`config.mk`:
```
export PLATFORM = ihp-sg13g2
export DESIGN_NAME = instruction_serializer
export DESIGN_NICKNAME = d
export VERILOG_FILES = /design/src/rtl/instr_pkg.sv /design/src/rtl/instr_len_decode.sv /design/src/rtl/instruction_serializer.sv
export SDC_FILE = /design/constraint.sdc
export NUM_CORES = 1
export LEC_CHECK = 0
export ABC_CLOCK_PERIOD_IN_PS = 3200
export CORE_MARGIN = 24
export CORE_UTILIZATION = 25
export DETAILED_ROUTE_END_ITERATION = 6
export DONT_BUFFER_PORTS = 1
export GPL_TIMING_DRIVEN = 0
export PLACE_DENSITY = 0.38
export SYNTH_ARGS = -nofsm -noshare
export SYNTH_HDL_FRONTEND = slang
export SYNTH_SLANG_ARGS = --single-unit
```
`constraint.sdc`:
```
create_clock -name clk -period 3.2 [get_ports clk]
set_input_delay 0.48 -clock clk [delete_from_list [all_inputs] [get_ports clk]]
set_output_delay 0.48 -clock clk [all_outputs]
set_load 0.02 [all_outputs]
```
`src/rtl/instr_pkg.sv`:
```
// Shared instruction-format definitions: length-code field location and word counts.
// Used by instruction_serializer and instruction_register.
package instr_pkg;
   localparam int OP_LEN_CODE_MSB = 7;
   localparam int OP_LEN_CODE_LSB = 6;

   localparam logic [1:0] LEN_1            = 2'd1;
   localparam logic [1:0] LEN_2            = 2'd2;
   localparam logic [1:0] LEN_3            = 2'd3;
   localparam logic [1:0] LEN_CODE_ILLEGAL = 2'b11;

   // Illegal code still maps to a full 3-word instruction so the stream stays aligned.
   function automatic logic [1:0] op_len(input logic [1:0] code);
      case (code)
         2'b00:   return LEN_1;
         2'b01:   return LEN_2;
         default: return LEN_3;
      endcase
   endfunction
endpackage

```
`src/rtl/instr_len_decode.sv`:
```
// Combinational decode of an instruction length code into word count and illegal flag.
module instr_len_decode
   import instr_pkg::*;
(
   input  logic [1:0] i_code,
   output logic [1:0] o_len,
   output logic       o_illegal
);
   assign o_len     = op_len(i_code);
   assign o_illegal = (i_code == LEN_CODE_ILLEGAL);
endmodule

```
`src/rtl/instruction_serializer.sv`:
```
// Serializes a 1..3 word instruction onto a valid/ready word bus, MSB word first.
// Optional out_last output enabled by defining INSTR_SER_LAST_EN.
//
//   state   | meaning
//   --------+----------------------------------------------
//   IDLE    | no instruction held, in_ready high
//   SEND    | presenting buffer word[idx] with out_valid
module instruction_serializer
   import instr_pkg::*;
#(
   parameter int WORD_W = 8
) (
   input  logic                clk,
   input  logic                rst_n,
   input  logic                in_valid,
   output logic                in_ready,
   input  logic [3*WORD_W-1:0] opcode,
   output logic                out_valid,
   input  logic                out_ready,
   output logic [WORD_W-1:0]   out_word,
   output logic                len_err
`ifdef INSTR_SER_LAST_EN
   ,
   output logic                out_last
`endif
);
   localparam logic [0:0] ST_IDLE = 1'b0;
   localparam logic [0:0] ST_SEND = 1'b1;

   logic [0:0]          r_state;
   logic [3*WORD_W-1:0] r_buf;
   logic [1:0]          r_idx;
   logic [1:0]          r_len;
   logic                r_len_err;

   logic [1:0]          w_dec_len;
   logic                w_dec_illegal;
   logic                w_send;
   logic                w_last;
   logic                w_beat;
   logic                w_accept;
   logic [WORD_W-1:0]   w_word;

   instr_len_decode u_len_decode (
      .i_code    (opcode[2*WORD_W+OP_LEN_CODE_MSB : 2*WORD_W+OP_LEN_CODE_LSB]),
      .o_len     (w_dec_len),
      .o_illegal (w_dec_illegal)
   );

   assign w_send   = (r_state == ST_SEND);
   assign w_last   = (r_idx == (r_len - 2'd1));
   assign w_beat   = w_send & out_ready;
   // Last beat frees the buffer in the same cycle, giving zero-bubble streaming.
   assign in_ready = ~w_send | (w_beat & w_last);
   assign w_accept = in_valid & in_ready;

   always_comb begin
      w_word = '0;
      case (r_idx)
         2'd0:    w_word = r_buf[3*WORD_W-1:2*WORD_W];
         2'd1:    w_word = r_buf[2*WORD_W-1:WORD_W];
         2'd2:    w_word = r_buf[WORD_W-1:0];
         default: w_word = '0;
      endcase
   end

   assign out_valid = w_send;
   assign out_word  = w_send ? w_word : '0;
   assign len_err   = r_len_err;

`ifdef INSTR_SER_LAST_EN
   assign out_last  = w_send & w_last;
`endif

   always_ff @(posedge clk or negedge rst_n) begin
      if (!rst_n) begin
         r_state   <= ST_IDLE;
         r_buf     <= '0;
         r_idx     <= 2'd0;
         r_len     <= 2'd0;
         r_len_err <= 1'b0;
      end else begin
         r_len_err <= w_accept & w_dec_illegal;
         if (w_accept) begin
            r_state <= ST_SEND;
            r_buf   <= opcode;
            r_idx   <= 2'd0;
            r_len   <= w_dec_len;
         end else if (w_beat) begin
            if (w_last) begin
               r_state <= ST_IDLE;
            end else begin
               r_idx <= r_idx + 2'd1;
            end
         end
      end
   end
endmodule

```
==> run metrics, run 1 <==
DP HPWL=4180 um; Rows=26; ANT cells=0; Inserted Clock Buffers=9; final hold viol count=0; Tightest Hold Check Type=flop to flop; post-synthesis mux area share=0.246; GR Layer Usage Metal3=0.0652; slowest cell delay on critical path=420 ps; drt drc=0; Syn-to-layout area delta=7.02%; Max Cap Viol=0; synth unique cells=18; pins over their fanout limit=0; highest clock rate=488 MHz; Vias=840; Simple-Gate Fraction of Synth Area=0.0654; Register Area=1470 sq um; Worst Hold Path Cells=1; register area share after synthesis=0.558; first-pass GRT wire length=7950 um; port bufs=0; RSZ-0062 raised after global routing=false; H-Tree Depth=3; CTS sink cnt=30; core box area=10,000 sq um; Starting Density=0.262; multi-input logic area=1010 sq um; Metal4 Use GR=0; fillcell total=674; critical path fanouts, max=8; arrival time at the worst endpoint=1570 ps; CTS resizes=0; Worst-Skew Late Latency=220 ps; status=finished clean; Cells after Synth=113; first-pass iteration count of the detailed router=4; Worst Setup Start Kind=flop; CTS tree=built; compound-gate portion of the synthesized area=0.0660; n_taps=0; commonest non-fill, non-tap cells in the layout=30 x dfrbpq_1, 27 x mux2_1, 9 x nor2_1, 9 x buf_4; setup TNS=0 ps; Total Wirelength=5610 um; cell-by-cell trace of the critical path=buf_1 > buf_1 > nor2_1 > a22oi_1 > nor2_1; Crit-path slowest cell=nor2_1; Seq cells post-synth=30; Setup violations, final=0; Worst Reg2Reg Path Length in Cells=8; I/O pin total=39; Syn Nets=141; crit path time final=2050 ps; number of global-route vias before repair=984; share of layout cells above drive strength 1=0.154; clock tree root driver cell=buf_4; nets=158; delay-heaviest family, CP=simple AND/OR/NAND/NOR gates; Synth Cell Area=2640 sq um; placer's final routability congestion estimate=0.494; main combinational cell family by area after synthesis=multiplexers; Crit Path Category=flop to output port; XOR/XNOR Fraction of Synth Area=0.00551; Worst Max-Slew Pin Slew=441 ps; Critical Path End Type=output port; total grt overflow=0; postcts setup bufs=0; commonest non-fill, non-tap cell in the layout=dfrbpq_1; Clk pin slew, worst setup/hold paths=40 ps; Worst Skew=2.14 ps; post-cts hold buffer count=0; Detailed Route Iter0 Violations=19; flop-to-flop setup slack=1280 ps; initial antenna violation count=0; DIE HEIGHT=151 um; clk buf depth=2; Slew Viols, Final=0; Routed Antenna Nets=0; largest net degree at the start of global routing=31; number of synthesis warnings=1; Total GRT Usage=0.0363; die area=22,700 sq um; worst hold start=r_buf[22]; Worst slew margin=0.824; capture point of the worst reg-to-reg path=r_buf[3]; vias per inst=6.46; Avg WL per Cell=43.1 um; final cycle utilization of the critical path=0.640; routing usage on Metal2=0.0817; global routing's busiest layer=Metal2; Worst R2R Start=r_len[1]; worst hold path endpoint=r_buf[22]; Critical Path RT=2720 ps; WP buf/inv=2; Post-Syn Area per Cell=23.3 sq um; die width=151 um
cells by family (layout without fill, tap and decap cells):
logic type      Yosys count  in the layout
xor+xnor                  1              1
buf+inv                  10             27
compound gates           17             17
flops                    30             30
mux                      35             35
simple gates             20             20
stage by stage:
stage / instance area, sq um / setup slack [ps] / hold slack (ps) / utilization / cells
6_report: 2820 / 1150 / 316 / 0.281 / 130
5_1_grt: 2820 / 951 / 324 / 0.281 / 130
4_1_cts: 2820 / 1070 / 321 / 0.281 / 130
3_5_place_dp: 2680 / 1250 / 311 / 0.267 / 119
3_3_place_gp: 2640 / 1390 / 308 / 0.262 / 113
2_1_floorplan: 2640 / 1840 / 299 / - / 113
worst max path at each step:
| stage | slack [ps] | end | from | depth (start not counted) |
|---|---|---|---|---|
| 2_1_floorplan | 1840 | out_word[0] | r_idx[0] | 4 |
| 3_3_place_gp | 1390 | out_word[7] | r_idx[0] | 4 |
| 3_5_place_dp | 1250 | r_buf[3] | r_len[1] | 8 |
| 4_1_cts | 1070 | out_word[7] | r_idx[0] | 5 |
| 5_1_grt | 950 | out_word[5] | r_idx[0] | 5 |
| 6_report | 1150 | out_word[7] | r_idx[0] | 5 |
Yosys cell counts, drive strengths merged:
| library cell | number | area share |
|---|---|---|
| a21oi | 3 | 0.010 |
| a221oi | 1 | 0.0055 |
| a22oi | 8 | 0.033 |
| and3 | 2 | 0.0096 |
| buf | 5 | 0.049 |
| dfrbpq | 30 | 0.56 |
| inv | 5 | 0.010 |
| mux2 | 35 | 0.25 |
| nand2 | 2 | 0.0055 |
| nand2b | 5 | 0.017 |
| nand3b | 1 | 0.0048 |
| nor2 | 9 | 0.025 |
| o21ai | 5 | 0.017 |
| or2 | 1 | 0.0034 |
| xnor2 | 1 | 0.0055 |
per-layer routing:
metal / up-vias / wire length [um] / part of all wire
Metal1: 461 / - / -
Metal2: 377 / 2830 / 0.50
Metal3: 2 / 2780 / 0.49
Metal4: 0 / 4 / 0.00071
Metal5: - / 0 / 0
state kept, by name (all words and copies together), names as in the netlist:
name	flops
len_err	1
r_idx	2
r_buf	24
r_len	2
out_valid	1
final cells by class:
class / count / area share
Buffer: 5 / 0.0457
Clock buffer: 9 / 0.0463
Clock inverter: 2 / 0.00386
Inverter: 5 / 0.00965
Multi-Input combinational cell: 73 / 0.358
Sequential cell: 30 / 0.521
Timing Repair Buffer: 6 / 0.0154
worst reg2reg max path, delay by kind of cell, from the launching register on:
kind,cells,stage delay [ps]
xor+xnor,1,160
buf+inv,4,860
compound gates,1,150
flops,1,210
mux,2,430
Power of run 1 is left out: the tool's default activity adds up to more than one toggle a clock period on the data nets, which glitch-free logic cannot reach.
==> run 2, diff against run 1 <==
ABC_CLOCK_PERIOD_IN_PS = 2000   (was 3200)
clock period = 2 ns   (was 3.2 ns; I/O delays follow)
==> run 2 against run 1 <==
Effect of this change: global-route usage is the same; non-clock buffer count is the same; critical path depth grew 3; clock skew grew 1.7 ps; wire length shrank 0.14%; register-to-register slack lost 1000 ps; worst hold slack lost 150 ps; critical path type is now flop to flop.
==> run metrics, run 2 (synthesis results as in run 1) <==
share of layout cells above drive strength 1=0.169; final cycle utilization of the critical path=0.876; crit path time final=1750 ps; cell-by-cell trace of the critical path=xnor2_1 > mux2_1 > o21ai_1 > buf_8 > buf_2 > buf_16 > buf_1 > mux2_1; commonest non-fill, non-tap cells in the layout=30 x dfrbpq_1, 27 x mux2_1, 9 x buf_4; Worst Skew=3.83 ps; clock tree root driver cell=buf_4; largest net degree at the start of global routing=31; Max Cap Viol=0; total grt overflow=0; Rows=26; Worst Max-Slew Pin Slew=316 ps; Syn-to-layout area delta=7.23%; first-pass GRT wire length=7950 um; CTS sink cnt=30; drt drc=0; Total Wirelength=5600 um; CTS tree=built; number of global-route vias before repair=984; Crit Path Category=flop to flop; Worst Setup Start Kind=flop; setup TNS=0 ps; n_taps=0; Worst slew margin=0.874; Critical Path RT=2100 ps; Inserted Clock Buffers=9; vias per inst=6.51; Worst-Skew Late Latency=220 ps; Clk pin slew, worst setup/hold paths=40 ps; WP buf/inv=4; Total GRT Usage=0.0363; slowest cell delay on critical path=240 ps; RSZ-0062 raised after global routing=false; placer's final routability congestion estimate=0.494; Tightest Hold Check Type=input pin to flop; status=finished clean; Vias=846; Crit-path slowest cell=buf_1; clk buf depth=2; DP HPWL=4180 um; commonest non-fill, non-tap cell in the layout=dfrbpq_1; delay-heaviest family, CP=buffers and inverters; Critical Path End Type=flop; first-pass iteration count of the detailed router=4; max FFs per register=24; Regs by FF count=r_buf: 24 flops, r_idx: 2 flops, r_len: 2 flops; die area=22,700 sq um; post-cts hold buffer count=0; highest clock rate=571 MHz; I/O pin total=39; Detailed Route Iter0 Violations=19; port bufs=0; pins over their fanout limit=0; final hold viol count=0; H-Tree Depth=3; Slew Viols, Final=0; die width=151 um; nets=158; DIE HEIGHT=151 um; Top reg by flops=r_buf; most used cell, CP=mux2_1; fillcell total=671; Avg WL per Cell=43.1 um; arrival time at the worst endpoint=1860 ps; critical path fanouts, max=8; Routed Antenna Nets=0; core box area=10,000 sq um; Starting Density=0.262; ANT cells=0; initial antenna violation count=0; Setup violations, final=0
==> run 2: cell type report <==
type / instances / area [sq um] / share of cell area
sequential: 30 / 1470 / 0.520
multi-input combinational: 73 / 1010 / 0.359
clock buffer: 9 / 131 / 0.0462
buffer: 5 / 129 / 0.0456
timing repair buffer: 6 / 45.4 / 0.0160
inverter: 5 / 27.2 / 0.00963
clock inverter: 2 / 10.9 / 0.00385
==> run 2: path summary, 6_finish.rpt <==
kind                             from  slack (ps)         to  cells past startpoint
max                          r_len[1]         250   r_buf[3]                      8
min                        opcode[23]         160    len_err                      1
max reg2reg                  r_len[1]         250   r_buf[3]                      8
min reg2reg                 r_buf[22]         320  r_buf[22]                      1
max in group asynchronous       rst_n        1790  r_buf[11]                      0
min in group asynchronous       rst_n         180  r_buf[18]                      0
==> run 2: what timing repair did <==
| item | 4_1_cts | 5_1_grt |
|---|---|---|
| endpoints found under the setup margin | 0 | 24 |
| resized for setup | 0 | 2 |
| setup buffers | 0 | 0 |
==> run 2: metrics by stage <==
| stage | area (sq um) | worst slack, ps | util | cells | hold slack, ps |
|---|---|---|---|---|---|
| final | 2830 | 247 | 0.281 | 130 | 164 |
| after CTS | 2820 | 27.9 | 0.281 | 130 | 150 |
| after detailed placement | 2680 | 49.9 | 0.267 | 119 | 311 |
| after floorplan | 2640 | 821 | - | 113 | 299 |
| after global placement | 2640 | 374 | 0.262 | 113 | 308 |
| after global routing | 2830 | 126 | 0.281 | 130 | 144 |
==> run 2: metal layers <==
| layer | track usage | routed length [um] |
|---|---|---|
| Metal3 | 0.0652 | 2770 |
| Metal2 | 0.0817 | 2810 |
| Metal4 | 0 | 23 |
| Metal5 | 0 | 0 |
Power of run 2 is left out for the same reason.
